--- src/rtl/forward_stall_ctrl.sv ---
`default_nettype none
// ============================================================================
// Module   : forward_stall_ctrl
// Purpose  : Forwarding-select and load-use stall control for the 5-stage
//            core. The optional stall counter is built when STALL_CNT_EN is
//            defined.
// Revision : 1.0  initial release
// ============================================================================
module forward_stall_ctrl #(
    parameter int REG_AW = 5,
    parameter int CNT_W  = 16
) (
    input  logic              clk,
    input  logic              reset,
    input  logic              id_valid,
    input  logic [REG_AW-1:0] id_rs,
    input  logic [REG_AW-1:0] id_rt,
    input  logic              id_use_rs,
    input  logic              id_use_rt,
    input  logic              id_wr_en,
    input  logic [REG_AW-1:0] id_wr_reg,
    input  logic              id_mem_read,
    input  logic              flush,
    output logic              stall,
    output logic              ex_bubble,
    output logic [1:0]        fwd_a,
    output logic [1:0]        fwd_b
`ifdef STALL_CNT_EN
    ,
    output logic [CNT_W-1:0]  stall_cnt
`endif
);

    localparam logic [1:0] SEL_RF  = 2'b00;
    localparam logic [1:0] SEL_EXM = 2'b01;
    localparam logic [1:0] SEL_MWB = 2'b10;

    // WB and the MEM-stage load flag are never consulted: the register file
    // writes through in WB, and a MEM-stage producer forwards whether or not
    // it is a load. Only the fields that steer a decision are held.
    logic              ex_wr_en;
    logic [REG_AW-1:0] ex_wr_reg;
    logic              ex_mem_read;
    logic              mem_wr_en;
    logic [REG_AW-1:0] mem_wr_reg;

    logic              ex_prod;
    logic              ex_load;
    logic              mem_prod;
    logic              kill;
    logic [1:0]        fwd_a_nxt;
    logic [1:0]        fwd_b_nxt;

    function automatic logic [1:0] pick_sel(
        input logic              use_src,
        input logic [REG_AW-1:0] src,
        input logic              ex_alu,
        input logic [REG_AW-1:0] ex_reg,
        input logic              mem_p,
        input logic [REG_AW-1:0] mem_reg
    );
        logic [1:0] sel;
        sel = SEL_RF;
        if (use_src && ex_alu && (ex_reg == src)) begin
            sel = SEL_EXM;
        end else if (use_src && mem_p && (mem_reg == src)) begin
            sel = SEL_MWB;
        end
        return sel;
    endfunction

    always_comb begin
        ex_prod  = ex_wr_en && (ex_wr_reg != '0);
        ex_load  = ex_prod && ex_mem_read;
        mem_prod = mem_wr_en && (mem_wr_reg != '0);

        stall = id_valid && !flush && ex_load &&
                ((id_use_rs && (id_rs == ex_wr_reg)) ||
                 (id_use_rt && (id_rt == ex_wr_reg)));
        kill  = flush || stall || !id_valid;

        fwd_a_nxt = SEL_RF;
        fwd_b_nxt = SEL_RF;
        if (!kill) begin
            fwd_a_nxt = pick_sel(id_use_rs, id_rs, ex_prod && !ex_mem_read,
                                 ex_wr_reg, mem_prod, mem_wr_reg);
            fwd_b_nxt = pick_sel(id_use_rt, id_rt, ex_prod && !ex_mem_read,
                                 ex_wr_reg, mem_prod, mem_wr_reg);
        end
    end

    always_ff @(posedge clk or negedge reset) begin
        if (!reset) begin
            ex_wr_en    <= 1'b0;
            ex_wr_reg   <= '0;
            ex_mem_read <= 1'b0;
            mem_wr_en   <= 1'b0;
            mem_wr_reg  <= '0;
            ex_bubble   <= 1'b0;
            fwd_a       <= SEL_RF;
            fwd_b       <= SEL_RF;
        end else begin
            mem_wr_en   <= ex_wr_en;
            mem_wr_reg  <= ex_wr_reg;
            ex_wr_en    <= !kill && id_wr_en;
            ex_wr_reg   <= kill ? '0 : id_wr_reg;
            ex_mem_read <= !kill && id_mem_read;
            ex_bubble   <= stall || flush;
            fwd_a       <= fwd_a_nxt;
            fwd_b       <= fwd_b_nxt;
        end
    end

`ifdef STALL_CNT_EN
    always_ff @(posedge clk or negedge reset) begin
        if (!reset) begin
            stall_cnt <= '0;
        end else if (stall && (stall_cnt != {CNT_W{1'b1}})) begin
            stall_cnt <= stall_cnt + 1'b1;
        end
    end
`endif

endmodule
`default_nettype wire

--- config.mk ---
export PLATFORM = asap7
export DESIGN_NAME = forward_stall_ctrl
export DESIGN_NICKNAME = d
export VERILOG_FILES = /design/src/rtl/forward_stall_ctrl.sv
export SDC_FILE = /design/constraint.sdc
export NUM_CORES = 1
export LEC_CHECK = 0
export CAP_MARGIN = 25
export CORE_MARGIN = 2
export CORE_UTILIZATION = 35
export CORNER = TC
export CTS_BUF_LIST = BUFx4_ASAP7_75t_R
export DETAILED_ROUTE_END_ITERATION = 8
export DONT_BUFFER_PORTS = 1
export PLACE_DENSITY_LB_ADDON = 0.3
export SLEW_MARGIN = 30
export SYNTH_ARGS = -nofsm -noshare
export SYNTH_HDL_FRONTEND = slang
export SYNTH_SLANG_ARGS = --single-unit
--- constraint.sdc ---
# times in ps, capacitances in fF
create_clock -name clk -period 720 [get_ports clk]
set_input_delay 0 -clock clk [delete_from_list [all_inputs] [get_ports clk]]
set_output_delay 0 -clock clk [all_outputs]
set_load 0.5 [all_outputs]
==> results.txt, run 1 <==
TritonCTS clock tree = done
CP Max Fanout = 9
detailed placement HPWL = 229 µm
number of detailed-route iterations in the first pass = 3
filler cell count in the final layout = 205
top metal layer carrying routed signals = M5
Top-Level Pins = 29
Num CTS Buffers = 3
final cycle utilization of the critical path = 41.4%
Hold Crit Class = primary input to async pin
FF+latch area = 6.82 µm²
CTS HTree Levels = 1
routability congestion estimate = 0.482
total grt overflow = 0
share of the yosys chip area belonging to registers = 49.0%
all-layer global routing usage = 3.64%
proportion of layout cells with a drive suffix above 1 = 55.3%
final setup violating endpoints = 0
number of global-route vias before repair = 1041
vias after detailed routing = 986
pin slew with the least headroom to its limit = 78.5 ps
effective utilization at floorplan = 37.7%
average footprint of a synthesized cell = 0.166 µm²
Clock Skews = 2.89 ps
root buffer cell = BUFx4_ASAP7_75t_R
placeable core region = 36.9 µm²
clock edge transition at the registers on the reported setup and hold paths = 22 ps
most common library cell in the layout ignoring fill and taps = BUFx2_ASAP7_75t_R
capture instance of the worst register-to-register path = ex_bubble$_DFF_PN0_
post-layout utilization of the core = 53.5%
antenna-violating nets left = 0
kind of start point of the critical path = flop
first-iteration detailed-routing DRC count = 32
number of remaining DRC errors = 0
share of Yosys cell area claimed by the top area cell type = 49.0%
power density over the cells = 2520 nW/µm²
outcome = finished, violations left
number of antenna diodes = 0
hold violation count in the final report = 6
M2 wire length = 85 µm
clock latency on the worst-skew pair = 52 ps
required time of the critical path = 720 ps
type of the setup path with the least slack = flop to output port
Yosys warning total = 1
Area growth syn-to-layout = 41.8%
shortest period the worst path allows = 298 ps
Final Hold Slack = -1.40 ps
maximum buffer depth of the clock tree = 2
number of input and output port buffers inserted = 0
Clock Sink Count = 18
average routed wire per standard cell = 1.54 µm
die area = 106 µm²
Mapped Cells = 84
final max-slew violation count = 0
Final Instance Area = 19.7 µm²
number of cells traversed by the worst register-to-register path = 7
leakage power summed over all cells = 12.8 nW
element type at the critical path end = output port
Post-CTS Repair Setup Buffers = 0
library cells used by synthesis = 16
maximum number of pins on one net before global-route repair = 19
setup slack on the worst flop-to-flop path = 423 ps
data arrival at the endpoint of the critical path = 298 ps
Synth Flop Type = DFFASRHQNx1_ASAP7_75t_R
Die Span Y = 10.3 µm
Largest stage delay, worst path = 76 ps
total wire length after detailed routing = 302 µm
Via-to-Cell Ratio = 5.03
post-route total power = 0.0497 mW
commonest cells after routing, fill and taps aside = 47 x BUFx2_ASAP7_75t_R, 19 x XOR2x2_ASAP7_75t_R, 18 x DFFASRHQNx1_ASAP7_75t_R, 18 x TIEHIx1_ASAP7_75t_R, 13 x INVx1_ASAP7_75t_R
first-pass GRT wire length = 497 µm
max-cap viol count = 0
area after detailed placement = 16.0 µm²
Total Negative Setup Slacks = 0 ps
crit-path cells = XOR2x2 > AND5x1 > OA211x2 > OAI21x1 > NOR2x1
setup repair after global routing missed its margin = false
number of nets in the finished design = 176
crit path max-delay cell type = DFFASRHQNx1_ASAP7_75t_R
post-synthesis sequential element count = 18
M3 wire len = 151 µm
M4 Routed Length = 27 µm
Mapped Area = 13.9 µm²
achievable frequency = 3.36 GHz
launch instance of the worst register-to-register path = ex_wr_reg[4]$_DFF_PN0_
Relative slew margins = 75.5%
proportion of register bits with asynchronous set or reset after synthesis = 100%
library cell occupying the most area in the post-synthesis netlist = DFFASRHQNx1_ASAP7_75t_R
violated checks = negative hold slack
multi-input combinational cell area = 6.49 µm²
highest ir drop seen on vdd = 810 µV
Die X-Extent = 10.3 µm
cell types with the largest area share after synthesis = DFFASRHQNx1_ASAP7_75t_R 49%, XOR2x2_ASAP7_75t_R 22%, AND3x2_ASAP7_75t_R 5.9%, AND4x1_ASAP7_75t_R 5.9%, INVx1_ASAP7_75t_R 4.1%
Row Count = 22
-- repair_timing --
item | in CTS | in global routing
hold endpoints to repair | 30 | 0
hold buffers | 47 | 0
gates resized for setup | 0 | 0
-- synthesized netlist by cell type (2+ instances only) --
cell                      n
XOR2x2_ASAP7_75t_R       19
DFFASRHQNx1_ASAP7_75t_R  18
INVx1_ASAP7_75t_R        13
AND3x2_ASAP7_75t_R        8
AND4x1_ASAP7_75t_R        8
AND2x2_ASAP7_75t_R        2
AND5x1_ASAP7_75t_R        2
AOI21x1_ASAP7_75t_R       2
NAND2x1_ASAP7_75t_R       2
NOR2x1_ASAP7_75t_R        2
OA21x2_ASAP7_75t_R        2
OAI21x1_ASAP7_75t_R       2
-- metal layers --
layer,track usage (%),vias to the layer above
M7,0,-
M1,-,395
M4,2.04,21
M2,5.73,525
M5,2.86,0
M3,7.33,45
M6,0,0
-- report_power, final --
part | internal (mW) | total, mW | leakage (nW) | switching [mW]
logic | 0.00747 | 0.0118 | 9.71 | 0.00434
clock network | 0.00792 | 0.0177 | 0.409 | 0.00977
registers | 0.0191 | 0.0201 | 2.70 | 0.00101
total | 0.0345 | 0.0497 | 12.8 | 0.0151
-- final cells by class --
class,instances,area share (%)
Timing Repair Buffer,47,17.4
Clock inverter,1,0.295
Multi-Input combinational cell,52,32.9
Sequential cell,18,34.6
Tie cell,18,3.99
Tap cell,44,6.50
Clock buffer,3,1.55
Inverter,13,2.88
-- cell families after synthesis --
family	count (synthesis)	synth area share [%]
XOR/XNOR	19	21.9
AND/OR/NAND/NOR	25	17.8
AO/OA/AOI/OAI	8	6.91
flip-flops	18	49.0
other	1	0.314
buffers and inverters	13	4.08
-- worst max-delay path: cells and delay by family (launching register included) --
kind / cells / cell delay (ps)
compound gates: 2 / 67
xor+xnor: 1 / 42
flops: 1 / 76
simple gates: 2 / 58
-- per-stage QoR --
step / setup WS [ps] / cells
final: 422 / 196
after global routing: 409 / 196
after global placement: 447 / 145
after CTS: 421 / 196
after floorplan: 462 / 101
after detailed placement: 447 / 145
-- how the worst max path moves through the flow --
stage | startpoint | to | slack, ps | depth (start not counted)
detailed placement | ex_wr_reg[4]$_DFF_PN0_ | ex_wr_reg[1]$_DFF_PN0_ | 447 | 5
floorplan | ex_wr_reg[4]$_DFF_PN0_ | ex_mem_read$_DFF_PN0_ | 462 | 5
finish | ex_wr_reg[4]$_DFF_PN0_ | stall | 422 | 5
global placement | ex_wr_reg[4]$_DFF_PN0_ | ex_wr_reg[3]$_DFF_PN0_ | 447 | 5
CTS | ex_wr_reg[4]$_DFF_PN0_ | stall | 421 | 5
global route | ex_wr_reg[4]$_DFF_PN0_ | stall | 409 | 5
Note: power is estimated with default switching activity, not from simulation.
==> run 2: changes to the inputs <==
Settings changed: ABC_AREA set to 1.
Clock period 720 ps to 273 ps, I/O delays scaled along.
==> results.txt, run 2 <==
area after detailed placement = 18.1 µm²
Mapped Area = 16.0 µm²
share of the yosys chip area belonging to registers = 42.6%
highest ir drop seen on vdd = 1570 µV
final setup violating endpoints = 0
proportion of layout cells with a drive suffix above 1 = 48.5%
required time of the critical path = 307 ps
most common library cell in the layout ignoring fill and taps = BUFx2_ASAP7_75t_R
post-route total power = 0.134 mW
routability congestion estimate = 0.497
Setup Slack @ Placement = 14.3 ps
detailed placement HPWL = 241 µm
Row Count = 24
Synth Flop Type = DFFASRHQNx1_ASAP7_75t_R
post-synthesis sequential element count = 18
all-layer global routing usage = 3.56%
first-pass GRT wire length = 505 µm
total wire length after detailed routing = 302 µm
die area = 116 µm²
placeable core region = 43.4 µm²
share of Yosys cell area claimed by the top area cell type = 42.6%
average routed wire per standard cell = 1.43 µm
Die Span Y = 10.8 µm
pin slew with the least headroom to its limit = 78.2 ps
CTS-repair resized insts = 0
Num CTS Buffers = 3
power density over the cells = 6310 nW/µm²
hold violation count in the final report = 0
number of buffers added to fix hold violations after cts = 39
Hold Crit Class = primary input to flop
library cells used by synthesis = 20
Die X-Extent = 10.8 µm
clock latency on the worst-skew pair = 51 ps
number of global-route vias before repair = 1104
number of antenna diodes = 0
library cell occupying the most area in the post-synthesis netlist = DFFASRHQNx1_ASAP7_75t_R
Total Negative Setup Slacks = 0 ps
Area growth syn-to-layout = 32.9%
maximum buffer depth of the clock tree = 2
effective utilization at floorplan = 36.9%
final max-slew violation count = 0
proportion of register bits with asynchronous set or reset after synthesis = 100%
outcome = completed
CP Max Fanout = 7
worst-case setup margin in the final layout = 15.6 ps
Mapped Cells = 103
Largest stage delay, worst path = 76 ps
multi-input combinational cell area = 7.87 µm²
Top-Level Pins = 29
Clock Sink Count = 18
max-cap viol count = 0
commonest cells after routing, fill and taps aside = 39 x BUFx2_ASAP7_75t_R, 22 x INVx1_ASAP7_75t_R, 18 x DFFASRHQNx1_ASAP7_75t_R, 18 x TIEHIx1_ASAP7_75t_R, 13 x XOR2x2_ASAP7_75t_R
antenna-violating nets left = 0
clock edge transition at the registers on the reported setup and hold paths = 20 ps
first-iteration detailed-routing DRC count = 25
number of nets in the finished design = 188
Clock Skews = 2.35 ps
type of the setup path with the least slack = flop to flop
top cell types by occurrence after synthesis = 22 x INVx1_ASAP7_75t_R, 18 x DFFASRHQNx1_ASAP7_75t_R, 13 x XOR2x2_ASAP7_75t_R, 10 x NAND2x1_ASAP7_75t_R, 10 x NOR2x2_ASAP7_75t_R
vias after detailed routing = 973
element type at the critical path end = flop
final cycle utilization of the critical path = 94.3%
FF+latch area = 6.82 µm²
number of cells traversed by the worst register-to-register path = 7
Yosys warning total = 1
CTS HTree Levels = 1
shortest period the worst path allows = 257 ps
data arrival at the endpoint of the critical path = 291 ps
kind of start point of the critical path = flop
Post-CTS Repair Setup Buffers = 0
leakage power summed over all cells = 12.6 nW
Hold Path Depth = 4
Via-to-Cell Ratio = 4.61
average footprint of a synthesized cell = 0.156 µm²
maximum number of pins on one net before global-route repair = 19
setup repair after global routing missed its margin = false
number of input and output port buffers inserted = 0
crit-path cells = XOR2x2 > NAND2x1 > NOR3x1 > OAI21x1 > NAND3x2 > BUFx6f > NOR2x2
Final Instance Area = 21.3 µm²
root buffer cell = BUFx4_ASAP7_75t_R
filler cell count in the final layout = 229
crit path max-delay cell type = DFFASRHQNx1_ASAP7_75t_R
TritonCTS clock tree = done
number of detailed-route iterations in the first pass = 4
dominant cell by count in the synthesized netlist = INVx1_ASAP7_75t_R
achievable frequency = 3.89 GHz
Relative slew margins = 75.6%
number of remaining DRC errors = 0
total grt overflow = 0
cell types with the largest area share after synthesis = DFFASRHQNx1_ASAP7_75t_R 43%, XOR2x2_ASAP7_75t_R 13%, NOR2x2_ASAP7_75t_R 9.1%, XNOR2x2_ASAP7_75t_R 7.0%, INVx1_ASAP7_75t_R 6.0%
==> run 2: changes by cell type after synthesis, moves of 2 or more <==
cell / before / now
NOR3x1_ASAP7_75t_R: 0 / 3
XNOR2x2_ASAP7_75t_R: 0 / 7
XOR2x2_ASAP7_75t_R: 19 / 13
OA21x2_ASAP7_75t_R: 2 / 0
NAND2x1_ASAP7_75t_R: 2 / 10
AND3x2_ASAP7_75t_R: 8 / 0
INVx1_ASAP7_75t_R: 13 / 22
AND4x1_ASAP7_75t_R: 8 / 2
NOR2x2_ASAP7_75t_R: 0 / 10
AND5x1_ASAP7_75t_R: 2 / 0
AND3x1_ASAP7_75t_R: 0 / 2
OR3x1_ASAP7_75t_R: 0 / 2
==> run 2: kinds of logic after synthesis <==
logic type / share of synthesized area (%)
xor gates and xnor gates: 20.0
other: 0.273
and+or+nand+nor: 27.1
AOI/OAI and AO/OA: 2.00
DFF: 42.6
buffers and inverters: 8.01
==> run 2: power breakdown <==
group | internal [mW] | switching (mW) | leakage (nW) | total [mW]
logic | 0.0216 | 0.0167 | 9.53 | 0.0383
clock network | 0.0200 | 0.0230 | 0.358 | 0.0430
registers | 0.0505 | 0.00255 | 2.70 | 0.0530
total | 0.0922 | 0.0422 | 12.6 | 0.134
==> run 2: cell type report <==
cell class	count	area share, %
Multi-Input combinational cell	60	37.0
Sequential cell	18	32.1
Timing Repair Buffer	41	14.5
Tap cell	48	6.58
Inverter	23	4.79
Tie cell	18	3.70
Clock buffer	3	1.44
==> run 2: critical path, delay by kind of cell, from the launching register on <==
family	cells	cell delay, ps
compound gates	1	32
flops	1	76
buf+inv	1	27
xor+xnor	1	35
simple gates	4	65
==> run 2: metrics by stage <==
step                std cells  hold WS [ps]  utilization (%)
floorplan                 120         -21.2                -
global placement          169         -20.7             41.8
detailed placement        169         -20.7             41.8
CTS                       211         0.138             49.1
global route              211         0.895             49.1
finish                    211         0.158             49.1
==> run 2: worst paths after layout <==
| check | start | to | slack (ps) |
|---|---|---|---|
| setup / recovery | ex_wr_reg[4]$_DFF_PN0_ | ex_wr_reg[3]$_DFF_PN0_ | 16 |
| hold / removal | id_valid | ex_mem_read$_DFF_PN0_ | 0.2 |
| setup reg to reg | ex_wr_reg[4]$_DFF_PN0_ | ex_wr_reg[3]$_DFF_PN0_ | 16 |
| hold reg to reg | ex_wr_en$_DFF_PN0_ | mem_wr_en$_DFF_PN0_ | 54 |
| max in group asynchronous | reset | mem_wr_reg[4]$_DFF_PN0_ | 247 |
| min in group asynchronous | reset | ex_bubble$_DFF_PN0_ | 2 |
==> run 2: routing by layer <==
layer,vias to the layer above,global-route usage [%],routed length (µm)
M5,0,1.87,24
M3,42,7.39,149
M7,-,0,0
M1,401,-,-
M6,0,0,0
M2,517,5.45,86
M4,13,2.78,41
==> run 3: changes to the inputs <==
Settings changed: HOLD_SLACK_MARGIN set to 6.0, SLEW_MARGIN 30 to 20.
==> results.txt, run 3 (synthesis gave the netlist of run 2 again) <==
setup repair after global routing missed its margin = false
hold-critical path endpoint = fwd_a[0]$_DFF_PN0_
power density over the cells = 6230 nW/µm²
shortest period the worst path allows = 259 ps
placeable core region = 43.4 µm²
pin slew with the least headroom to its limit = 77.6 ps
Hold Crit Class = primary input to flop
number of antenna diodes = 0
root buffer cell = BUFx4_ASAP7_75t_R
leakage power summed over all cells = 13.2 nW
total wire length after detailed routing = 305 µm
first-pass GRT wire length = 513 µm
switching fraction of total power = 31.3%
fraction of power consumed by the clock network = 31.7%
kind of start point of the critical path = flop
maximum number of pins on one net before global-route repair = 19
Num CTS Buffers = 3
register share of total power = 39.2%
Clock Sink Count = 18
most common library cell in the layout ignoring fill and taps = BUFx2_ASAP7_75t_R
Clock Skews = 2.14 ps
final max-slew violation count = 0
Die X-Extent = 10.8 µm
achievable frequency = 3.86 GHz
effective utilization at floorplan = 36.9%
data arrival at the endpoint of the critical path = 293 ps
Largest stage delay, worst path = 76 ps
final cycle utilization of the critical path = 95.0%
net switching power of the design = 0.0424 mW
combinational power share = 29.1%
proportion of layout cells with a drive suffix above 1 = 50.3%
commonest cells after routing, fill and taps aside = 45 x BUFx2_ASAP7_75t_R, 22 x INVx1_ASAP7_75t_R, 18 x DFFASRHQNx1_ASAP7_75t_R, 18 x TIEHIx1_ASAP7_75t_R, 13 x XOR2x2_ASAP7_75t_R
launch instance of the worst register-to-register path = ex_wr_reg[4]$_DFF_PN0_
internal power consumption = 0.0929 mW
number of input and output port buffers inserted = 0
die area = 116 µm²
Relative slew margins = 75.7%
Row Count = 24
Setup Slack @ Placement = 14.3 ps
routability congestion estimate = 0.497
CP Max Fanout = 7
post-layout utilization of the core = 50.1%
average routed wire per standard cell = 1.41 µm
number of global-route vias before repair = 1144
max-cap viol count = 0
vias after detailed routing = 993
multi-input combinational cell area = 7.87 µm²
type of the setup path with the least slack = flop to flop
hold violation count in the final report = 0
filler cell count in the final layout = 228
number of detailed-route iterations in the first pass = 4
Area growth syn-to-layout = 35.6%
clock edge transition at the registers on the reported setup and hold paths = 20 ps
element type at the critical path end = flop
all-layer global routing usage = 3.60%
Final Hold Slack = 13.7 ps
Top-Level Pins = 29
Hold Path Depth = 5
crit path max-delay cell type = DFFASRHQNx1_ASAP7_75t_R
Total Negative Setup Slacks = 0 ps
crit path buf inv count = 1
Via-to-Cell Ratio = 4.58
TritonCTS clock tree = done
Die Span Y = 10.8 µm
detailed placement HPWL = 241 µm
clock latency on the worst-skew pair = 50 ps
total grt overflow = 0
capture instance of the worst register-to-register path = ex_wr_reg[3]$_DFF_PN0_
final setup violating endpoints = 0
worst-case setup margin in the final layout = 13.7 ps
FF+latch area = 6.82 µm²
highest ir drop seen on vdd = 1570 µV
required time of the critical path = 307 ps
first-iteration detailed-routing DRC count = 15
maximum buffer depth of the clock tree = 2
number of nets in the finished design = 194
number of cells traversed by the worst register-to-register path = 7
antenna-violating nets left = 0
number of remaining DRC errors = 0
crit-path leading delay family = flip-flops
crit-path cells = XOR2x2 > NAND2x1 > NOR3x1 > OAI21x1 > NAND3x2 > BUFx6f > NOR2x2
CTS HTree Levels = 1
setup slack on the worst flop-to-flop path = 14 ps
post-route total power = 0.135 mW
launch instance of the worst min-delay path = id_rs[2]
outcome = completed
[run 3: changes by cell type in the layout (fill, tap and decap cells not counted), sizes merged]
cell,before,now
BUF,44,50
[run 3: worst max-delay path by stage]
stage,startpoint,end,depth (start not counted)
floorplan,ex_wr_reg[4]$_DFF_PN0_,ex_mem_read$_DFF_PN0_,7
global placement,ex_wr_reg[4]$_DFF_PN0_,fwd_a[1]$_DFF_PN0_,7
detailed placement,ex_wr_reg[4]$_DFF_PN0_,fwd_a[1]$_DFF_PN0_,7
CTS,ex_wr_reg[4]$_DFF_PN0_,ex_wr_reg[2]$_DFF_PN0_,7
global route,ex_wr_reg[3]$_DFF_PN0_,fwd_a[1]$_DFF_PN0_,7
finish,ex_wr_reg[4]$_DFF_PN0_,ex_wr_reg[3]$_DFF_PN0_,7
[run 3: stage by stage]
step	cell area (µm²)	std cells
2_1_floorplan	16.8	120
3_3_place_gp	18.1	169
3_5_place_dp	18.1	169
4_1_cts	21.7	217
5_1_grt	21.7	217
6_report	21.7	217
[run 3: routing by layer]
metal | track usage [%] | wire length, µm | share of wire [%]
M2 | 5.51 | 88 | 29
M3 | 7.66 | 152 | 50
M4 | 2.60 | 39 | 13
M5 | 1.87 | 24 | 7.9
M6 | 0 | 0 | 0
M7 | 0 | 0 | 0
[run 3: tightest hold or removal path, delay by kind of cell]
kind	cells	cell delay, ps
xor gates and xnor gates	1	23
and+or+nand+nor	4	56
[run 3: what timing repair did]
action	4_1_cts	5_1_grt
setup endpoints to repair	0	0
hold buffers	45	0
endpoints found under the hold margin	30	0
setup buffers	0	0
gates resized for setup	0	0
[run 3: power by group through the flow]
| stage | Sequential, mW | Clock [mW] | Combinational (mW) |
|---|---|---|---|
| 5_1_grt | 0.0533 | 0.0460 | 0.0414 |
| 2_1_floorplan | 0.0541 | 0 | 0.0260 |
| 3_3_place_gp | 0.0544 | 0 | 0.0269 |
| 4_1_cts | 0.0531 | 0.0435 | 0.0392 |
| 6_report | 0.0531 | 0.0429 | 0.0394 |
| 3_5_place_dp | 0.0545 | 0 | 0.0270 |
[run 3: layout make-up]
cell class	instances	share of cell area [%]
multi-input cells	60	36.2
flip-flops and latches	18	31.4
tie cells	18	3.62
inverters	23	4.70
repair buffers	47	16.2
clock buffers	3	1.41
well taps	48	6.44
